$ cat src/rtl/hazard_scoreboard_pkg.sv
// Shared stage encodings and scoreboard entry layout for the D-stage hazard unit.
package hazard_scoreboard_pkg;

  localparam logic [1:0] STAGE_DECODE  = 2'd0;
  localparam logic [1:0] STAGE_EXECUTE = 2'd1;
  localparam logic [1:0] STAGE_MEM     = 2'd2;
  localparam logic [1:0] STAGE_MAX     = 2'd3;

  typedef struct packed {
    logic       valid;
    logic [4:0] waddr;
    logic [1:0] wstage;
  } sb_entry_t;

  localparam int SB_ENTRY_W = $bits(sb_entry_t);

  // Cycles until the writer sitting in stage k has its result; 0 means forwardable now.
  function automatic int tnew(sb_entry_t e, int k);
    return (int'(e.wstage) >= k) ? int'(e.wstage) - k + 1 : 0;
  endfunction

endpackage

$ cat src/rtl/hazard_scoreboard_if.sv
// D-stage request/response bundle between decode (master) and the hazard scoreboard (slave).
interface hazard_scoreboard_if #(
  parameter int NUM_SRC = 2,
  parameter int SEL_W   = 2,
  parameter int CNT_W   = 32
);
  logic                     d_valid;
  logic [NUM_SRC*5-1:0]     d_read_addr;
  logic [NUM_SRC*2-1:0]     d_read_stage;
  logic [4:0]               d_write_addr;
  logic [1:0]               d_write_stage;
  logic                     d_mdu_use;
  logic                     mdu_busy;
  logic                     flush;
  logic                     stall;
  logic                     bubble;
  logic [NUM_SRC*SEL_W-1:0] fwd_sel;
  logic [CNT_W-1:0]         stall_count;

  modport master (
    output d_valid, d_read_addr, d_read_stage, d_write_addr, d_write_stage,
           d_mdu_use, mdu_busy, flush,
    input  stall, bubble, fwd_sel, stall_count
  );

  modport slave (
    input  d_valid, d_read_addr, d_read_stage, d_write_addr, d_write_stage,
           d_mdu_use, mdu_busy, flush,
    output stall, bubble, fwd_sel, stall_count
  );
endinterface

$ cat src/rtl/hazard_scoreboard_port_check.sv
// One GRF source port checked against every in-flight writer: youngest match wins.
module hazard_port_check
  import hazard_scoreboard_pkg::*;
#(
  parameter int PIPE_DEPTH = 3,
  parameter int SEL_W      = 2
) (
  input  logic [4:0]                 raddr,
  input  logic [1:0]                 rstage,
  input  sb_entry_t [PIPE_DEPTH:1]   entries,
  output logic                       port_stall,
  output logic [SEL_W-1:0]           fwd_sel
);

  logic found;
  int   tn;

  always_comb begin
    found      = 1'b0;
    tn         = 0;
    port_stall = 1'b0;
    fwd_sel    = '0;
    if (rstage != STAGE_MAX && raddr != 5'd0) begin
      for (int k = 1; k <= PIPE_DEPTH; k++) begin
        // The first hit shadows older writers of the same register.
        if (!found && entries[k].valid && entries[k].waddr == raddr) begin
          found = 1'b1;
          tn    = tnew(entries[k], k);
          if (tn > int'(rstage) - int'(STAGE_DECODE)) port_stall = 1'b1;
          if (tn == 0) fwd_sel = SEL_W'(k);
        end
      end
    end
  end

endmodule

$ cat src/rtl/hazard_scoreboard.sv
// Stall/forward controller beside decode: shift-register scoreboard of GRF writers,
// MDU interlock, flush priority and a saturating stall counter.
module hazard_scoreboard
  import hazard_scoreboard_pkg::*;
#(
  parameter int NUM_SRC    = 2,
  parameter int PIPE_DEPTH = 3,
  parameter int SEL_W      = 2,
  parameter int CNT_W      = 32
) (
  input  logic               clk,
  input  logic               reset,
  hazard_scoreboard_if.slave sb
);

  sb_entry_t [PIPE_DEPTH:1]   entries_q, entries_d;
  logic [CNT_W-1:0]           stall_count_q, stall_count_d;
  logic [NUM_SRC-1:0]         port_stall;
  logic [NUM_SRC*SEL_W-1:0]   fwd_sel_w;
  logic                       mdu_stall;
  logic                       stall_w;

  for (genvar p = 0; p < NUM_SRC; p++) begin : g_port
    hazard_port_check #(.PIPE_DEPTH(PIPE_DEPTH), .SEL_W(SEL_W)) u_chk (
      .raddr      (sb.d_read_addr[5*p +: 5]),
      .rstage     (sb.d_read_stage[2*p +: 2]),
      .entries    (entries_q),
      .port_stall (port_stall[p]),
      .fwd_sel    (fwd_sel_w[SEL_W*p +: SEL_W])
    );
  end

  always_comb begin
    mdu_stall = sb.d_valid && sb.d_mdu_use && sb.mdu_busy;
    stall_w   = sb.d_valid && !sb.flush && ((|port_stall) || mdu_stall);

    // A stalled or flushed D instruction leaves a bubble in E.
    entries_d[1] = '0;
    if (sb.d_valid && !stall_w && !sb.flush && sb.d_write_addr != 5'd0)
      entries_d[1] = '{valid: 1'b1, waddr: sb.d_write_addr, wstage: sb.d_write_stage};
    for (int k = 2; k <= PIPE_DEPTH; k++) entries_d[k] = entries_q[k-1];

    stall_count_d = stall_count_q;
    if (stall_w && stall_count_q != '1) stall_count_d = stall_count_q + CNT_W'(1);
  end

  always_ff @(posedge clk) begin
    if (reset) begin
      entries_q     <= '0;
      stall_count_q <= '0;
    end else begin
      entries_q     <= entries_d;
      stall_count_q <= stall_count_d;
    end
  end

  assign sb.stall       = stall_w;
  assign sb.bubble      = stall_w || sb.flush;
  assign sb.fwd_sel     = fwd_sel_w;
  assign sb.stall_count = stall_count_q;

endmodule

$ cat src/flat_wrapper.sv
// flat-port wrapper written by rule: the top's interface ports become plain ports
module hazard_scoreboard_flat import hazard_scoreboard_pkg::*;
#(
  parameter int NUM_SRC    = 2,
  parameter int PIPE_DEPTH = 3,
  parameter int SEL_W      = 2,
  parameter int CNT_W      = 32
)
  (clk, reset, sb_d_valid, sb_d_read_addr, sb_d_read_stage, sb_d_write_addr, sb_d_write_stage, sb_d_mdu_use, sb_mdu_busy, sb_flush, sb_stall, sb_bubble, sb_fwd_sel, sb_stall_count);
  hazard_scoreboard_if #(.NUM_SRC(NUM_SRC), .SEL_W(SEL_W), .CNT_W(CNT_W)) sb_i ();
  input  logic clk;
  input  logic reset;
  input wire logic [$bits(sb_i.d_valid)-1:0] sb_d_valid;
  input wire logic [$bits(sb_i.d_read_addr)-1:0] sb_d_read_addr;
  input wire logic [$bits(sb_i.d_read_stage)-1:0] sb_d_read_stage;
  input wire logic [$bits(sb_i.d_write_addr)-1:0] sb_d_write_addr;
  input wire logic [$bits(sb_i.d_write_stage)-1:0] sb_d_write_stage;
  input wire logic [$bits(sb_i.d_mdu_use)-1:0] sb_d_mdu_use;
  input wire logic [$bits(sb_i.mdu_busy)-1:0] sb_mdu_busy;
  input wire logic [$bits(sb_i.flush)-1:0] sb_flush;
  output wire logic [$bits(sb_i.stall)-1:0] sb_stall;
  output wire logic [$bits(sb_i.bubble)-1:0] sb_bubble;
  output wire logic [$bits(sb_i.fwd_sel)-1:0] sb_fwd_sel;
  output wire logic [$bits(sb_i.stall_count)-1:0] sb_stall_count;
  assign sb_i.d_valid = sb_d_valid;
  assign sb_i.d_read_addr = sb_d_read_addr;
  assign sb_i.d_read_stage = sb_d_read_stage;
  assign sb_i.d_write_addr = sb_d_write_addr;
  assign sb_i.d_write_stage = sb_d_write_stage;
  assign sb_i.d_mdu_use = sb_d_mdu_use;
  assign sb_i.mdu_busy = sb_mdu_busy;
  assign sb_i.flush = sb_flush;
  assign sb_stall = sb_i.stall;
  assign sb_bubble = sb_i.bubble;
  assign sb_fwd_sel = sb_i.fwd_sel;
  assign sb_stall_count = sb_i.stall_count;
  hazard_scoreboard #(.NUM_SRC(NUM_SRC), .PIPE_DEPTH(PIPE_DEPTH), .SEL_W(SEL_W), .CNT_W(CNT_W)) u_core (.clk(clk), .reset(reset), .sb(sb_i));
endmodule
$ cat config.mk
export PLATFORM = ihp-sg13g2
export DESIGN_NAME = hazard_scoreboard_flat
export DESIGN_NICKNAME = d
export VERILOG_FILES = /design/src/rtl/hazard_scoreboard_pkg.sv /design/src/rtl/hazard_scoreboard_if.sv /design/src/rtl/hazard_scoreboard_port_check.sv /design/src/rtl/hazard_scoreboard.sv /design/src/flat_wrapper.sv
export SDC_FILE = /design/constraint.sdc
export NUM_CORES = 1
export LEC_CHECK = 0
export ABC_AREA = 1
export BUFFER_PORTS_ARGS = -buffer_cell sg13g2_buf_4
export CAP_MARGIN = 0
export CELL_PAD_IN_SITES_DETAIL_PLACEMENT = 2
export CELL_PAD_IN_SITES_GLOBAL_PLACEMENT = 2
export CORE_MARGIN = 25
export CORE_UTILIZATION = 39
export CTS_BUF_LIST = sg13g2_buf_8
export DETAILED_ROUTE_END_ITERATION = 7
export HOLD_SLACK_MARGIN = 0.06
export PLACE_DENSITY_LB_ADDON = 0.3
export SKIP_CTS_REPAIR_TIMING = 1
export SLEW_MARGIN = 15
export SYNTH_ARGS = -nofsm -noshare
export SYNTH_HDL_FRONTEND = slang
export SYNTH_HIERARCHICAL = 1
export SYNTH_SLANG_ARGS = --single-unit
$ cat constraint.sdc
create_clock -name clk -period 4.5 [get_ports clk]
set_input_delay 0.9 -clock clk [delete_from_list [all_inputs] [get_ports clk]]
set_output_delay 0.9 -clock clk [all_outputs]
set_load 0.01 [all_outputs]
* Word level (Yosys, flattened, before mapping) *
Cells that the tools add are included.

storage, ports and cells
  bits in registers = 56
  input bits = 27
  output and inout port bits = 38
  word-level logic and storage cells = 111

operators by class
  add/subtract/negate cells = 7
  order comparisons = 9
  eq/ne operators = 9
  muxes and demuxes = 39
  bitwise operators = 1
  reduce and logical (&&, ||, !) cells = 36

operators with widths
  cell                                                                                  number
  32-bit by 3-bit greater-than comparator with 1-bit output                             6
  32-bit zero test                                                                      3
  32-bit two-way mux                                                                    3
  32-bit by 1-bit adder with 32-bit output (second input constant)                      1
  32-bit inequality test (second input constant)                                        1
  5-bit equality test                                                                   6
  1-bit two-way mux                                                                     25
  1-bit logical AND                                                                     20
  2-bit two-way mux                                                                     10
  5-bit nonzero test                                                                    3
  3-bit by 2-bit adder with 4-bit output (second input constant)                        3
  8-bit two-way mux                                                                     1
  1-bit zero test                                                                       6
  2-bit by 2-bit subtractor with 3-bit output (second input constant)                   2
  2-bit greater-or-equal comparator (second input constant)                             2
  2-bit inequality test (second input constant)                                         2
  2-bit OR reduction                                                                    2
  2-bit by 1-bit subtractor with 3-bit output (second input constant)                   1
  2-bit by 1-bit greater-or-equal comparator with 1-bit output (second input constant)  1
  1-bit logical OR                                                                      2
  1-bit inverter                                                                        1

* Longest topological paths before layout *
Gate-level depths: netlist of the first run.

  depth in word-level cells = 23
  mapped depth = 18
  mapped depth without buffers = 18

* Cells and area by module *
Netlist of the first run, hierarchy kept.

by module, submodules not included
  module             instances  cells each  area an instance (sq um)  sequential area each (sq um)
  hazard_scoreboard  1          266         4,672.1                   2,743.4
  hazard_port_check  2          63          586.1                     0.0

* Worst setup path after synthesis of the first run *
Ideal clock, no wire load.

  path type = input port to output port
  from = in sb_d_read_addr[4]
  to = out sb_bubble
  data arrival time = 1,712 ps
  data required time = 3,600 ps
  slack = 1,888 ps
  stages = 11
  path buffers = 0
  cell sequence = xor2_1 nor3_2 nand3_1 nand3b_1 nand2_1 nand2_1 a21oi_1 nor2_1 nand2_1 nand2_1 nand2b_1

on the way
  word-level cells in the longest chain between the ends = 18
  elaborated cells between the ends (all ways) = 26
  those cells by class = 3 x eq/ne; 10 x mux; 13 x reduce/logical

RTL lines
  element                          line                                text
  from (decl)                      flat_wrapper.sv:14                  input wire logic [$bits(sb_i.d_read_addr)-1:0] sb_d_read_addr;
  5-bit equality test              hazard_scoreboard_port_check.sv:26  if (!found && entries[k].valid && entries[k].waddr == raddr) begin
  1-bit logical AND                hazard_scoreboard_port_check.sv:26
  1-bit two-way mux                hazard_scoreboard_port_check.sv:26
  1-bit two-way mux                hazard_scoreboard_port_check.sv:23  if (rstage != STAGE_MAX && raddr != 5'd0) begin
  1-bit zero test                  hazard_scoreboard_port_check.sv:26
  1-bit logical AND (2 in series)  hazard_scoreboard_port_check.sv:26
  1-bit two-way mux                hazard_scoreboard_port_check.sv:26
  1-bit two-way mux                hazard_scoreboard_port_check.sv:23
  1-bit zero test                  hazard_scoreboard_port_check.sv:26
  1-bit logical AND (2 in series)  hazard_scoreboard_port_check.sv:26
  1-bit two-way mux                hazard_scoreboard_port_check.sv:26
  1-bit two-way mux (*)            hazard_scoreboard_port_check.sv:23
  net u_core.port_stall[0]         hazard_scoreboard.sv:18             logic [NUM_SRC-1:0] port_stall;
  2-bit OR reduction (*)           hazard_scoreboard.sv:35             stall_w = sb.d_valid && !sb.flush && ((|port_stall) || mdu_stall);
  1-bit logical OR (*)             hazard_scoreboard.sv:35
  1-bit logical AND (*)            hazard_scoreboard.sv:35
  1-bit logical OR (*)             hazard_scoreboard.sv:58             assign sb.bubble = stall_w || sb.flush;
  to (decl)                        flat_wrapper.sv:22                  output wire logic [$bits(sb_i.bubble)-1:0] sb_bubble;

The timed path passes the listed nets; every way through them passes the cells marked *. The select of a mux whose other input is x is not followed.

* Worst setup path after layout of the first run *
  from = in sb_d_read_addr[1]
  to = out sb_stall

on the way
  word-level cells in the longest chain between the ends = 17
  elaborated cells between the ends (all ways) = 25
  those cells by class = 3 x eq/ne; 10 x mux; 12 x reduce/logical

RTL lines
  element                          line                                text
  5-bit equality test              hazard_scoreboard_port_check.sv:26
  1-bit logical AND                hazard_scoreboard_port_check.sv:26
  1-bit two-way mux                hazard_scoreboard_port_check.sv:26
  1-bit two-way mux                hazard_scoreboard_port_check.sv:23
  1-bit zero test                  hazard_scoreboard_port_check.sv:26
  1-bit logical AND (2 in series)  hazard_scoreboard_port_check.sv:26
  1-bit two-way mux                hazard_scoreboard_port_check.sv:26
  1-bit two-way mux                hazard_scoreboard_port_check.sv:23
  1-bit zero test                  hazard_scoreboard_port_check.sv:26
  1-bit logical AND (2 in series)  hazard_scoreboard_port_check.sv:26
  1-bit two-way mux                hazard_scoreboard_port_check.sv:26
  1-bit two-way mux (*)            hazard_scoreboard_port_check.sv:23
  net u_core.port_stall[0]         hazard_scoreboard.sv:18
  2-bit OR reduction (*)           hazard_scoreboard.sv:35
  1-bit logical OR (*)             hazard_scoreboard.sv:35
  1-bit logical AND (*)            hazard_scoreboard.sv:35
  to (decl)                        flat_wrapper.sv:21                  output wire logic [$bits(sb_i.stall)-1:0] sb_stall;

Marks and branches as above.

==> out/qor_table.md, run 1 <==
| Group | Parameter | Reported |
|---|---|---|
| placement | Placer Congestion | 0.497 |
| power | Net switching fraction of the power | 15.6% |
| yosys | Synth cell count leaders | sg13g2_dfrbpq_1 (56), sg13g2_a21oi_1 (40), sg13g2_inv_1 (39), sg13g2_o21ai_1 (38), sg13g2_nand2_1 (37) |
| timing | Pins over their fanout limit | 0 |
| timing | Post-route clock period utilization | 65.9% |
| critical path | WP data arrival | 2070 ps |
| clock tree | CTS clk-pin slew, worst paths | 30 ps |
| critical path | Worst setup path class | input port to output pin |
| cells and area | Share of layout cells above drive strength 1 | 20.0% |
| clock tree | CTS tree | built |
| timing | Max Clock Skew | 3.32 ps |
| grt | Largest net degree at the start of global routing | 9 |
| routing | Drt drc | 0 |
| grt | Remaining Overflow, GRT | 0 |
| die | Row cnt | 31 |
| critical path | Worst Setup End Kind | output pin |
| cells and area | Final #Nets | 554 |
| die | Initial Utilization | 40.9% |
| routing | Number of optimization iterations in the first detailed-route pass | 4 |
| die | Core area | 0.0143 mm² |
| yosys | Mapped Cells | 392 |
| routing | Number of nets with antenna violations after detailed routing | 0 |
| worst hold path | Worst min-delay path category | register to register |
| routing | Amount of wire on Metal4 after detailed routing | 76 µm |
| routing | Routed wire per std cell | 25.1 µm |
| yosys | Synth Area per Inst | 14.9 µm² |
| critical path | Worst path most repeated cell | sg13g2_nand2_1 |
| power | Fraction of power consumed by sequential logic | 67.5% |
| power | Internal power consumption | 0.860 mW |
| yosys | Area fraction of the dominant cell type after synthesis | 46.9% |
| cells and area | Final cell area excluding filler cells | 0.00740 mm² |
| placement | Port Buf Inserts | 64 |
| yosys | Count of different cell masters after synthesis | 26 |
| yosys | Synthesized cell area | 0.00584 mm² |
| yosys | Most used DFF post-synth | sg13g2_dfrbpq_1 |
| yosys | Warning count from the yosys run | 6 |
| critical path | Sort of element at the start of the critical path | input port |
| die | Die Area | 0.0297 mm² |
| timing | Final-report setup violation count | 0 |
| routing | Metal2 WL | 7400 µm |
| clock tree | Number of sinks handled by clock tree synthesis | 56 |
| placement | DP HPWL | 11100 µm |
| critical path | Cell type of the slowest stage on the worst timing path | sg13g2_nand3_1 |
| grt | Initial antenna violation count | 0 |
| timing | Relative slew margins | 89.3% |
| die | I/O pin total | 65 |
| critical path | Maximum fanout encountered on the critical timing path | 5 |
| clock tree | CTS max path bufs | 2 |
| power | Net switching power | 0.159 mW |
| timing | Fmax | 337 MHz |
| clock tree | Htree depth | 3 |
| routing | Metal3 routed wirelength | 5720 µm |
| timing | Max-slew violation count | 0 |
| grt | First-pass GRT wire length | 21200 µm |
| power | Worst VDD drop | 0.00195 V |
| timing | Final period demand of the worst path | 2970 ps |
| cells and area | Area added between synthesis and finish | 26.6% |
| power | Combinational share of power | 6.3% |
| yosys | Leading cell types by total area after synthesis | sg13g2_dfrbpq_1 (47%), sg13g2_xnor2_1 (7.5%), sg13g2_a21oi_1 (6.2%) |
| power | P per Cell Area | 138 mW/mm² |
| critical path | Cell-by-cell trace of the critical path | buf_4, inv_2, nand2_2, o21ai_1, nor2_1, nand3_1, nand3b_1, nand2_1, nand2_1, a21oi_1, nor2_1, nand2_1, nand2_1, inv_1, buf_4 |
| outcome | Status | finished clean |
| timing | Final number of hold-violating endpoints | 0 |
| die | Width of the die | 172 µm |
| die | Number of well-tap cells placed | 0 |
| yosys | Number of synthesized register bits | 56 |
| yosys | Fraction of the yosys area taken by sequential cells | 46.9% |
| routing | Total via count in the routed design | 2825 |
| timing | Sum Neg Setup Slack | 0 ps |
| routing | Routed wire length | 13200 µm |
| yosys | Count leader, synth | sg13g2_dfrbpq_1 |
| grt | Via count of the first global-routing pass | 3183 |
| grt | Overall routing resource usage | 6.27% |
| critical path | Max stage delay on crit path | 200 ps |
| power | Clock power share | 26.2% |
| placement | Placed Instance Area | 0.00719 mm² |
| cells and area | Antenna Cells | 0 |
| yosys | Cell taking the most area after synthesis | sg13g2_dfrbpq_1 |
| timing | Unrepaired setup endpoints after global routing | false |
| clock tree | Inserted Clock Buffers | 9 |
| clock tree | Root buffer selected by CTS | sg13g2_buf_8 |
| run | # Max-Cap Violations | 0 |
| power | Static leakage | 450 nW |
| routing | Via density | 5.38 |
| clock tree | Clk Latency, worst-skew pair | 170 ps |
| critical path | Data required time of the worst path | 3600 ps |
| routing | Iter 0 DRT Violations | 119 |
| timing | Transition at the pin with the smallest max-transition slack | 268 ps |
| die | Die H | 172 µm |
==> routing by layer <==
metal / vias to the layer above / GRT usage (%) / part of all wire, %
Metal3: 20 / 9.74 / 43
Metal1: 1527 / - / -
Metal4: 0 / 0 / 0.58
Metal2: 1278 / 16.1 / 56
Metal5: - / 0 / 0
==> layout by cell type (no fill, tap or decap), types with 7 or more instances in the layout <==
| master | count |
|---|---|
| sg13g2_buf_4 | 64 |
| sg13g2_dfrbpq_1 | 56 |
| sg13g2_tiehi | 56 |
| sg13g2_a21oi_1 | 40 |
| sg13g2_inv_1 | 39 |
| sg13g2_o21ai_1 | 38 |
| sg13g2_nand2_1 | 37 |
| sg13g2_xnor2_1 | 30 |
| sg13g2_nor2b_1 | 28 |
| sg13g2_nand3_1 | 26 |
| sg13g2_nor2_1 | 26 |
| sg13g2_buf_1 | 15 |
| sg13g2_nor3_2 | 10 |
| sg13g2_buf_8 | 9 |
| sg13g2_inv_2 | 8 |
| sg13g2_nor3_1 | 8 |
| sg13g2_nor2_2 | 7 |
==> critical path: cells and delay by family <==
kind            cells  cell delay [ps]
simple gates        9              760
buf+inv             4              280
compound gates      2              120
==> stage by stage <==
stage / cells / util, % / hold slack [ps] / total power [mW] / worst slack [ps]
after detailed placement: 516 / 50.3 / 283 / 0.759 / 1490
after floorplan: 447 / - / 267 / 0.727 / 1890
after CTS: 525 / 51.8 / 293 / 1.03 / 1520
final: 525 / 51.8 / 293 / 1.02 / 1530
after global placement: 516 / 50.3 / 287 / 0.757 / 1550
after global routing: 525 / 51.8 / 314 / 1.06 / 1280
==> power by group through the flow <==
stage | Combinational (mW) | Clock (mW) | Sequential, mW
detailed placement | 0.0634 | 0 | 0.695
global placement | 0.0619 | 0 | 0.695
finish | 0.0642 | 0.267 | 0.688
CTS | 0.0639 | 0.277 | 0.688
floorplan | 0.0328 | 0 | 0.694
global route | 0.0724 | 0.296 | 0.688
==> cell families (layout without fill, tap and decap cells) <==
kind of cell | count (synthesis) | after routing | synth area share (%)
other | 1 | 56 | 0.124
flip-flops | 56 | 56 | 46.9
XOR/XNOR | 35 | 35 | 8.69
AO/OA/AOI/OAI | 78 | 78 | 12.1
buffers and inverters | 57 | 135 | 6.21
AND/OR/NAND/NOR | 165 | 165 | 25.9
==> sequential cells by signal, summed over array words and instances (netlist names) <==
| name | flops |
|---|---|
| u_core/entries_d | 16 |
| u_core/entries_q | 8 |
| u_core/sb.stall_count | 32 |
==> layout make-up <==
cell class | instances | area (µm²)
fill | 951 | 6890
timing repair buffer | 79 | 1040
inverter | 47 | 270
clock buffer | 9 | 212
tie | 56 | 406
sequential | 56 | 2740
multi-input combinational | 278 | 2730
==> final timing paths <==
kind | startpoint | endpoint | slack (ps) | depth (start not counted)
setup / recovery | sb_d_read_addr[1] | sb_stall | 1530 | 15
hold / removal | u_core/entries_d[15] | u_core/entries_d[23] | 290 | 1
setup reg to reg | u_core/sb.stall_count[0] | u_core/sb.stall_count[5] | 1630 | 17
hold reg to reg | u_core/entries_d[15] | u_core/entries_d[23] | 290 | 1
Note: power is estimated with default switching activity, not from simulation.
==> inputs of run 2 (changes only) <==
--- a/config.mk
+++ b/config.mk
@@ -11,7 +11,7 @@
 export CELL_PAD_IN_SITES_DETAIL_PLACEMENT = 2
 export CELL_PAD_IN_SITES_GLOBAL_PLACEMENT = 2
 export CORE_MARGIN = 25
-export CORE_UTILIZATION = 39
+export CORE_UTILIZATION = 33
 export CTS_BUF_LIST = sg13g2_buf_8
 export DETAILED_ROUTE_END_ITERATION = 7
 export HOLD_SLACK_MARGIN = 0.06
==> constraint.sdc (replaced) <==
create_clock -name clk -period 2.45 [get_ports clk]
set_input_delay 0.49 -clock clk [delete_from_list [all_inputs] [get_ports clk]]
set_output_delay 0.49 -clock clk [all_outputs]
set_load 0.01 [all_outputs]
==> run 2 against run 1 <==
Cell count increased by 3.2%. Non-clock buffer count rose by 17. Clock power rose by 87%. Clock skew shrank 1.8 ps. Sequential share of layout area fell by 0.72 points. Sequential power increased by 83%. Combinational power is 87% higher. Worst hold slack gained 2.2 ps. Register-to-register slack got worse by 1500 ps. Cell area grew 2.1%. Via count rose by 0.88%. Largest cell class unchanged. Highest routed layer unchanged.
==> out/qor_table.md, run 2 (synthesis results as in run 1) <==
| Group | Parameter | Reported | Change |
|---|---|---|---|
| outcome | Status | finished clean |  |
| die | I/O pin total | 65 | unchanged |
| worst hold path | Worst min-delay path category | register to register |  |
| timing | Final-report setup violation count | 0 | unchanged |
| clock tree | Number of sinks handled by clock tree synthesis | 56 | unchanged |
| routing | Drt drc | 0 | unchanged |
| critical path | WP data arrival | 2380 ps | +310 ps |
| clock tree | CTS max path bufs | 2 | unchanged |
| cells and area | Final #Nets | 571 | +3.1% |
| critical path | Data required time of the worst path | 2500 ps | -1100 ps |
| placement | Placer Congestion | 0.507 | +2.1% |
| cells and area | Final cell area excluding filler cells | 0.00756 mm² | +2.1% |
| grt | Overall routing resource usage | 5.74% | -0.53 points |
| run | # Max-Cap Violations | 0 | unchanged |
| cells and area | Area added between synthesis and finish | 29.3% |  |
| timing | Final period demand of the worst path | 2340 ps |  |
| timing | Max Clock Skew | 1.56 ps | -1.76 ps |
| die | Number of well-tap cells placed | 0 | unchanged |
| critical path | Sort of element at the start of the critical path | register |  |
| critical path | Cell type of the slowest stage on the worst timing path | sg13g2_dfrbpq_2 |  |
| timing | Transition at the pin with the smallest max-transition slack | 252 ps | -16.0 ps |
| timing | Post-route clock period utilization | 95.3% |  |
| power | Clock power share | 26.4% | +0.2 points |
| critical path | Worst flop-to-flop path endpoint | u_core/sb.stall_count[8] |  |
| cells and area | Share of layout cells above drive strength 1 | 20.7% | +0.66 points |
| placement | Placed Instance Area | 0.00721 mm² | +0.28% |
| cells and area | Fillcell total | 1146 | +21% |
| worst hold path | Worst hold endpoint | u_core/entries_d[23] |  |
| placement | DP HPWL | 11600 µm | +3.9% |
| routing | Iter 0 DRT Violations | 127 | +6.7% |
| critical path | Reg2reg setup slack | 110 ps | -1520 ps |
| critical path | Critical register-to-register path startpoint | u_core/sb.stall_count[0] |  |
| timing | Pins over their fanout limit | 0 | unchanged |
| grt | First-pass GRT wire length | 21800 µm | +2.8% |
| routing | Routed wire length | 14200 µm | +7.3% |
| clock tree | Htree depth | 3 | unchanged |
| die | Core area | 0.0170 mm² | +19% |
| power | P per Cell Area | 249 mW/mm² | +81% |
| clock tree | CTS tree | built |  |
| critical path | Number of cell instances on the worst register-to-register path | 15 | -2 |
| die | Die H | 183 µm | +6.2% |
| die | Width of the die | 183 µm | +6.2% |
| critical path | Cell-by-cell trace of the critical path | nand2_2, nor3_2, nand4_1, nor3_2, nand3_1, nor3_2, nand3_1, nor3_2, nand2b_1, nor3_2, nor2_2, buf_8, buf_2, o21ai_1, a21oi_1 |  |
| power | Combinational share of power | 6.4% | about the same |
| timing | Max-slew violation count | 0 | unchanged |
| critical path | Maximum fanout encountered on the critical timing path | 8 | +3 |
| clock tree | Root buffer selected by CTS | sg13g2_buf_8 |  |
| timing | Final-layout worst hold slack | 295 ps | +2.22 ps |
| power | Net switching power | 0.301 mW | +89% |
| timing | Fmax | 428 MHz |  |
| clock tree | Clk Latency, worst-skew pair | 180 ps | about the same |
| timing | Final number of hold-violating endpoints | 0 | unchanged |
| cells and area | Max FFs per register | 32 | unchanged |
| grt | Remaining Overflow, GRT | 0 | unchanged |
| critical path | Worst path most repeated cell | sg13g2_nor3_2 |  |
| routing | Via density | 5.26 | -2.3% |
| die | Die Area | 0.0335 mm² | +13% |
| power | Net switching fraction of the power | 16.0% | +0.39 points |
| cells and area | Highest-count cells in the layout ignoring fill and taps | sg13g2_buf_4 (65), sg13g2_tiehi (56), sg13g2_dfrbpq_1 (54) |  |
| grt | Via count of the first global-routing pass | 3139 | -1.4% |
| critical path | Worst setup path class | register to register |  |
| cells and area | Antenna Cells | 0 | unchanged |
| power | Static leakage | 617 nW | +37% |
| cells and area | Most common cell after layout, fill and taps aside | sg13g2_buf_4 |  |
| critical path | Worst Setup End Kind | register |  |
| power | Worst VDD drop | 0.00203 V | +4.0% |
| power | Fraction of power consumed by sequential logic | 67.2% | -0.3 points |
| die | Row cnt | 34 | +9.7% |
| worst hold path | Worst min-delay path startpoint | u_core/entries_d[15] |  |
| routing | Routed wire per std cell | 26.1 µm | +3.9% |
| clock tree | Inserted Clock Buffers | 9 | unchanged |
| placement | Port Buf Inserts | 64 | unchanged |
| critical path | Max stage delay on crit path | 230 ps | +30 ps |
| grt | Largest net degree at the start of global routing | 9 | unchanged |
| worst hold path | Cell depth of the worst hold path | 1 | unchanged |
| power | Internal power consumption | 1.58 mW | +84% |
| routing | Total via count in the routed design | 2850 | +0.88% |
| grt | Initial antenna violation count | 0 | unchanged |
| routing | Number of optimization iterations in the first detailed-route pass | 4 | unchanged |
| die | Initial Utilization | 34.3% | -6.6 points |
| timing | Relative slew margins | 90.0% | +0.64 points |
| routing | Number of nets with antenna violations after detailed routing | 0 | unchanged |
| clock tree | CTS clk-pin slew, worst paths | 30 ps | about the same |
run 2: changes by cell type in the layout (fill, tap and decap cells not counted), sizes merged:
cell | previous run | this run
buf | 88 | 105
run 2: layout make-up:
| cell class | instances | area [µm²] | area share [%] |
|---|---|---|---|
| sequential | 56 | 2750 | 36.4 |
| multi-input combinational | 278 | 2730 | 36.1 |
| timing repair buffer | 96 | 1190 | 15.8 |
| tie | 56 | 406 | 5.38 |
| inverter | 47 | 270 | 3.58 |
| clock buffer | 9 | 212 | 2.81 |
run 2: how the worst max path moves through the flow:
| stage | from | slack, ps | to | depth (start not counted) |
|---|---|---|---|---|
| 3_3_place_gp | u_core/sb.stall_count[0] | 160 | u_core/sb.stall_count[30] | 13 |
| 4_1_cts | u_core/sb.stall_count[0] | -20 | u_core/sb.stall_count[1] | 15 |
| 6_report | u_core/sb.stall_count[0] | 110 | u_core/sb.stall_count[8] | 15 |
| 2_1_floorplan | u_core/sb.stall_count[0] | 480 | u_core/sb.stall_count[30] | 13 |
| 3_5_place_dp | u_core/sb.stall_count[0] | 7 | u_core/sb.stall_count[1] | 15 |
| 5_1_grt | u_core/sb.stall_count[0] | -80 | u_core/sb.stall_count[5] | 15 |
run 2: layer usage:
metal,wire length [µm],vias to the layer above,global-route usage (%)
Metal1,-,1565,-
Metal3,5880,23,8.49
Metal4,86,0,0
Metal5,0,-,0
Metal2,8190,1262,15.2
run 2: power by group through the flow:
stage / Combinational, mW / Clock (mW) / Sequential (mW)
5_1_grt: 0.135 / 0.550 / 1.26
6_report: 0.120 / 0.498 / 1.26
3_5_place_dp: 0.118 / 0 / 1.28
4_1_cts: 0.119 / 0.516 / 1.26
2_1_floorplan: 0.0603 / 0 / 1.27
3_3_place_gp: 0.115 / 0 / 1.28
run 2: worst max-delay path: cells and delay by family (launching register included):
kind | cells | cell delay [ps]
buffers and inverters | 2 | 210
and+or+nand+nor | 11 | 1600
AOI/OAI and AO/OA | 2 | 170
DFF | 1 | 230
run 2: stage by stage:
step                      util (%)  worst slack [ps]  power [mW]  instances  setup TNS (ps)
after floorplan                  -               476        1.33        447               0
after global placement        42.3               156        1.39        516               0
after detailed placement      42.3              6.80        1.40        516               0
after CTS                     43.6             -15.8        1.90        525           -21.5
after global routing          44.4             -83.4        1.95        542           -1400
final                         44.4               115        1.88        542               0
==> inputs of run 3 (changes only) <==
--- a/config.mk
+++ b/config.mk
@@ -16,9 +16,9 @@
 export DETAILED_ROUTE_END_ITERATION = 7
 export HOLD_SLACK_MARGIN = 0.06
 export PLACE_DENSITY_LB_ADDON = 0.3
+export RECOVER_POWER = 50
 export SKIP_CTS_REPAIR_TIMING = 1
 export SLEW_MARGIN = 15
 export SYNTH_ARGS = -nofsm -noshare
 export SYNTH_HDL_FRONTEND = slang
-export SYNTH_HIERARCHICAL = 1
 export SYNTH_SLANG_ARGS = --single-unit
==> run 3 against run 2 <==
The run now ends with setup timing unresolved. Worst setup slack lost 240 ps. Clock-buffer cell count is the same. Clock skew grew 2.5 ps. Sequential power is essentially flat. Core utilization grew 2.4 points. Clock power shrank 2%. Global-route usage is essentially flat. Sequential share of layout area shrank 1.6 points. Synthesized cell count shrank 0.26%. Non-clock buffer count grew 20. Combinational power shrank 9%. Largest cell class is now multi-input combinational cells. Largest power group unchanged. Highest routed layer unchanged.
==> out/qor_table.md, run 3 <==
| Group | Parameter | Reported | Change |
|---|---|---|---|
| yosys | Warning count from the yosys run | 1 | -5 |
| timing | Unrepaired setup endpoints after global routing | true |  |
| critical path | Reg2reg setup slack | -130 ps | -240 ps |
| yosys | Compound-Gate Fraction of Synth Area | 7.74% | -4.4 points |
| grt | Remaining Overflow, GRT | 0 | unchanged |
| die | Number of well-tap cells placed | 0 | unchanged |
| routing | Iter 0 DRT Violations | 94 | -26% |
| timing | Max-slew violation count | 0 | unchanged |
| timing | Post-route clock period utilization | 105% | +9.9 points |
| grt | Largest net degree at the start of global routing | 9 | unchanged |
| die | Die H | 182 µm | -0.49% |
| grt | Global-route track usage on Metal4 | 0% | unchanged |
| yosys | Fraction of synthesized area in multiplexers | 0% | unchanged |
| power | Combinational share of power | 5.9% | -0.5 points |
| grt | Metal3 demand-to-capacity share in global routing | 8.18% | -0.31 points |
| die | I/O pin total | 65 | unchanged |
| yosys | Synth Area per Inst | 14.7 µm² | -1.1% |
| clock tree | Number of sinks handled by clock tree synthesis | 56 | unchanged |
| yosys | Count of different cell masters after synthesis | 30 | +15% |
| grt | Initial antenna violation count | 0 | unchanged |
| worst hold path | Worst min-delay path category | register to register |  |
| clock tree | CTS clk-pin slew, worst paths | 30 ps | about the same |
| placement | Placed Instance Area | 0.00721 mm² | unchanged |
| critical path | Worst Setup End Kind | register |  |
| yosys | Fraction of the yosys area taken by sequential cells | 47.6% | +0.64 points |
| clock tree | Inserted Clock Buffers | 9 | unchanged |
| yosys | Synth cell count leaders | sg13g2_dfrbpq_1 (56), sg13g2_nand2_1 (51), sg13g2_nor2_1 (49), sg13g2_inv_1 (47), sg13g2_a21oi_1 (31) |  |
| yosys | Area fraction of the dominant cell type after synthesis | 47.6% | +0.64 points |
| die | Core area | 0.0169 mm² | -0.72% |
| routing | Number of nets with antenna violations after detailed routing | 0 | unchanged |
| critical path | Data required time of the worst path | 2500 ps | about the same |
| routing | Routed wire length | 14600 µm | +3.0% |
| grt | Via count of the first global-routing pass | 3196 | +1.8% |
| power | Net switching power | 0.284 mW | -5.7% |
| die | Width of the die | 182 µm | -0.49% |
| cells and area | Most common cell after layout, fill and taps aside | sg13g2_buf_4 |  |
| cells and area | Fillcell total | 1119 | -2.4% |
| yosys | Mapped Cells | 391 | -0.26% |
| yosys | Leading cell types by total area after synthesis | sg13g2_dfrbpq_1 (48%), sg13g2_nand2_1 (6.4%), sg13g2_nor2_1 (6.2%) |  |
| run | # Max-Cap Violations | 0 | unchanged |
| die | Die Area | 0.0332 mm² | -0.97% |
| grt | GR peak layer | Metal2 |  |
| worst hold path | Worst min-delay path startpoint | u_core.entries_d[15] |  |
| timing | Transition at the pin with the smallest max-transition slack | 233 ps | -18.3 ps |
| cells and area | Max FFs per register | 32 | unchanged |
| critical path | WP data arrival | 2630 ps | +250 ps |
| cells and area | Antenna Cells | 0 | unchanged |
| critical path | Max stage delay on crit path | 190 ps | -40 ps |
| die | Initial Utilization | 34.1% | -0.21 points |
| clock tree | Root buffer selected by CTS | sg13g2_buf_8 |  |
| critical path | Cell-by-cell trace of the critical path | nand2_2, nor3_2, nand4_1, nor3_2, nand4_1, nor3_2, nand4_1, nor3_2, nand4_1, nor3_2, nand3_1, nor3_2, nand3_1, buf_8, nand2_2, buf_1, nor2_1, nor3_1 |  |
| yosys | Number of synthesized register bits | 56 | unchanged |
| power | Worst VDD drop | 0.00536 V | +160% |
| yosys | Main combinational cell family by area after synthesis | simple AND/OR/NAND/NOR gates |  |
| yosys | Synthesized-area fraction occupied by and/or/nand/nor cells | 29.2% | +3.2 points |
| power | Net switching fraction of the power | 15.3% | -0.68 points |
| cells and area | Final cell area excluding filler cells | 0.00790 mm² | +4.6% |
| worst hold path | Worst hold endpoint | u_core.entries_d[23] |  |
| timing | Final-report setup violation count | 31 | +31 |
| worst hold path | Cell depth of the worst hold path | 2 | +1 |
| outcome | Status | complete, but fails checks |  |
| placement | DP HPWL | 11500 µm | -0.63% |
| yosys | Cell taking the most area after synthesis | sg13g2_dfrbpq_1 |  |
| routing | Drt drc | 0 | unchanged |
| cells and area | Final Instance Count excl. Fillers | 559 | +3.1% |
| critical path | Cell type of the slowest stage on the worst timing path | sg13g2_dfrbpq_2 |  |
| cells and area | Final #Nets | 588 | +3.0% |
| routing | Total via count in the routed design | 2979 | +4.5% |
| yosys | Most used DFF post-synth | sg13g2_dfrbpq_1 |  |
| critical path | Worst flop-to-flop path endpoint | u_core.sb.stall_count[30] |  |
| die | Row cnt | 34 | unchanged |
| cells and area | Area added between synthesis and finish | 37.0% |  |
| grt | Overall routing resource usage | 5.72% | -0.017 points |
| yosys | Parity-gate share of the synthesized area counting xor and xnor cells | 7.80% | -0.89 points |
| clock tree | Clk Latency, worst-skew pair | 180 ps | about the same |
| critical path | Maximum fanout encountered on the critical timing path | 7 | -1 |
| timing | Final period demand of the worst path | 2580 ps | +244 ps |
| timing | Max Clock Skew | 4.04 ps | +2.47 ps |
| timing | Fmax | 388 MHz | -9.4% |
| cells and area | Highest-count cells in the layout ignoring fill and taps | sg13g2_buf_4 (64), sg13g2_tiehi (56), sg13g2_dfrbpq_1 (53) |  |
| routing | Number of optimization iterations in the first detailed-route pass | 4 | unchanged |
| critical path | Worst setup path class | register to register |  |
| outcome | Violated checks | setup timing |  |
| critical path | Critical register-to-register path startpoint | u_core.sb.stall_count[1] |  |
| power | Internal power consumption | 1.57 mW | -0.76% |
| power | P per Cell Area | 234 mW/mm² | -5.9% |
| critical path | Number of cell instances on the worst register-to-register path | 18 | +3 |
| placement | Port Buf Inserts | 64 | unchanged |
| timing | Final number of hold-violating endpoints | 0 | unchanged |
| timing | Setup ws final | -129 ps | -244 ps |
| clock tree | CTS tree | built |  |
| power | Clock power share | 26.4% | about the same |
| yosys | Synthesized cell area | 0.00577 mm² | -1.3% |
| cells and area | Share of layout cells above drive strength 1 | 26.7% | +6.0 points |
| grt | First-pass GRT wire length | 21700 µm | -0.56% |
| routing | Routed wire per std cell | 26.1 µm | -0.16% |
| power | Static leakage | 593 nW | -3.9% |
| yosys | Count leader, synth | sg13g2_dfrbpq_1 |  |
| timing | Pins over their fanout limit | 0 | unchanged |
| clock tree | CTS max path bufs | 2 | unchanged |
| placement | # placed instances | 531 | +2.9% |
| power | Fraction of power consumed by sequential logic | 67.7% | +0.5 points |
| critical path | Sort of element at the start of the critical path | register |  |
| grt | GR Layer Usage Metal2 | 15.5% | +0.32 points |
| routing | Via density | 5.33 | +1.3% |
| clock tree | Htree depth | 3 | unchanged |
| critical path | Worst path most repeated cell | sg13g2_nor3_2 |  |
| timing | Relative slew margins | 90.7% | +0.73 points |
| placement | Placer Congestion | 0.517 | +2.0% |
==> run 3: cell types whose count changed after synthesis, moves of 7 or more <==
cell and delta:
sg13g2_nor3_1 +7, sg13g2_xnor2_1 -10, sg13g2_nor2_1 +23, sg13g2_inv_1 +8
sg13g2_a21oi_1 -9, sg13g2_nand2_1 +14, sg13g2_o21ai_1 -25, sg13g2_nor2b_1 -13
==> run 3: worst max-delay path by stage <==
stage                        startpoint                        end  slack [ps]  cells after the start
2_1_floorplan  u_core.sb.stall_count[1]  u_core.sb.stall_count[23]          20                     18
3_3_place_gp          sb_d_read_addr[0]  u_core.sb.stall_count[25]        -100                     19
3_5_place_dp          sb_d_read_addr[0]   u_core.sb.stall_count[2]        -160                     20
4_1_cts               sb_d_read_addr[0]                  sb_bubble        -130                     16
5_1_grt        u_core.sb.stall_count[1]  u_core.sb.stall_count[29]        -370                     18
6_report       u_core.sb.stall_count[1]  u_core.sb.stall_count[30]        -130                     18
==> run 3: power groups by stage <==
| stage | registers (mW) | logic (mW) | clock network, mW |
|---|---|---|---|
| after floorplan | 1.26 | 0.0511 | 0 |
| after global placement | 1.27 | 0.0988 | 0 |
| after detailed placement | 1.27 | 0.102 | 0 |
| after CTS | 1.25 | 0.102 | 0.508 |
| after global routing | 1.25 | 0.123 | 0.541 |
| final | 1.25 | 0.109 | 0.489 |
==> run 3: logic make-up after synthesis <==
family	Yosys count
AOI/OAI and AO/OA	48
xor gates and xnor gates	31
buffers and inverters	61
DFF	56
other	1
and+or+nand+nor	194
==> run 3: per-layer routing <==
metal / vias up / wire [µm] / part of all wire, %
Metal1: 1595 / - / -
Metal2: 1363 / 8720 / 60
Metal3: 21 / 5740 / 39
Metal4: 0 / 119 / 0.82
Metal5: - / 0 / 0
==> run 3: cell type report <==
| type | instances | area (µm²) | area share, % |
|---|---|---|---|
| clock buffer | 9 | 212 | 2.69 |
| inverter | 49 | 278 | 3.51 |
| tie | 56 | 406 | 5.14 |
| multi-input combinational | 273 | 2770 | 35.1 |
| sequential | 56 | 2750 | 34.8 |
| timing repair buffer | 116 | 1490 | 18.8 |
==> run 3: through the flow <==
stage	power (mW)	hold WS [ps]	util [%]	setup slack, ps	setup TNS, ps
global placement	1.36	285	42.6	-95.8	-870
CTS	1.86	305	43.9	-125	-794
floorplan	1.32	260	-	16.9	0
global route	1.92	322	46.7	-373	-10320
detailed placement	1.37	291	42.6	-155	-2700
finish	1.85	295	46.7	-129	-2260
==> run 3: critical path: cells and delay by family, from the launching register on <==
family,cells,cell delay [ps]
buf+inv,2,240
flops,1,190
simple gates,16,1990
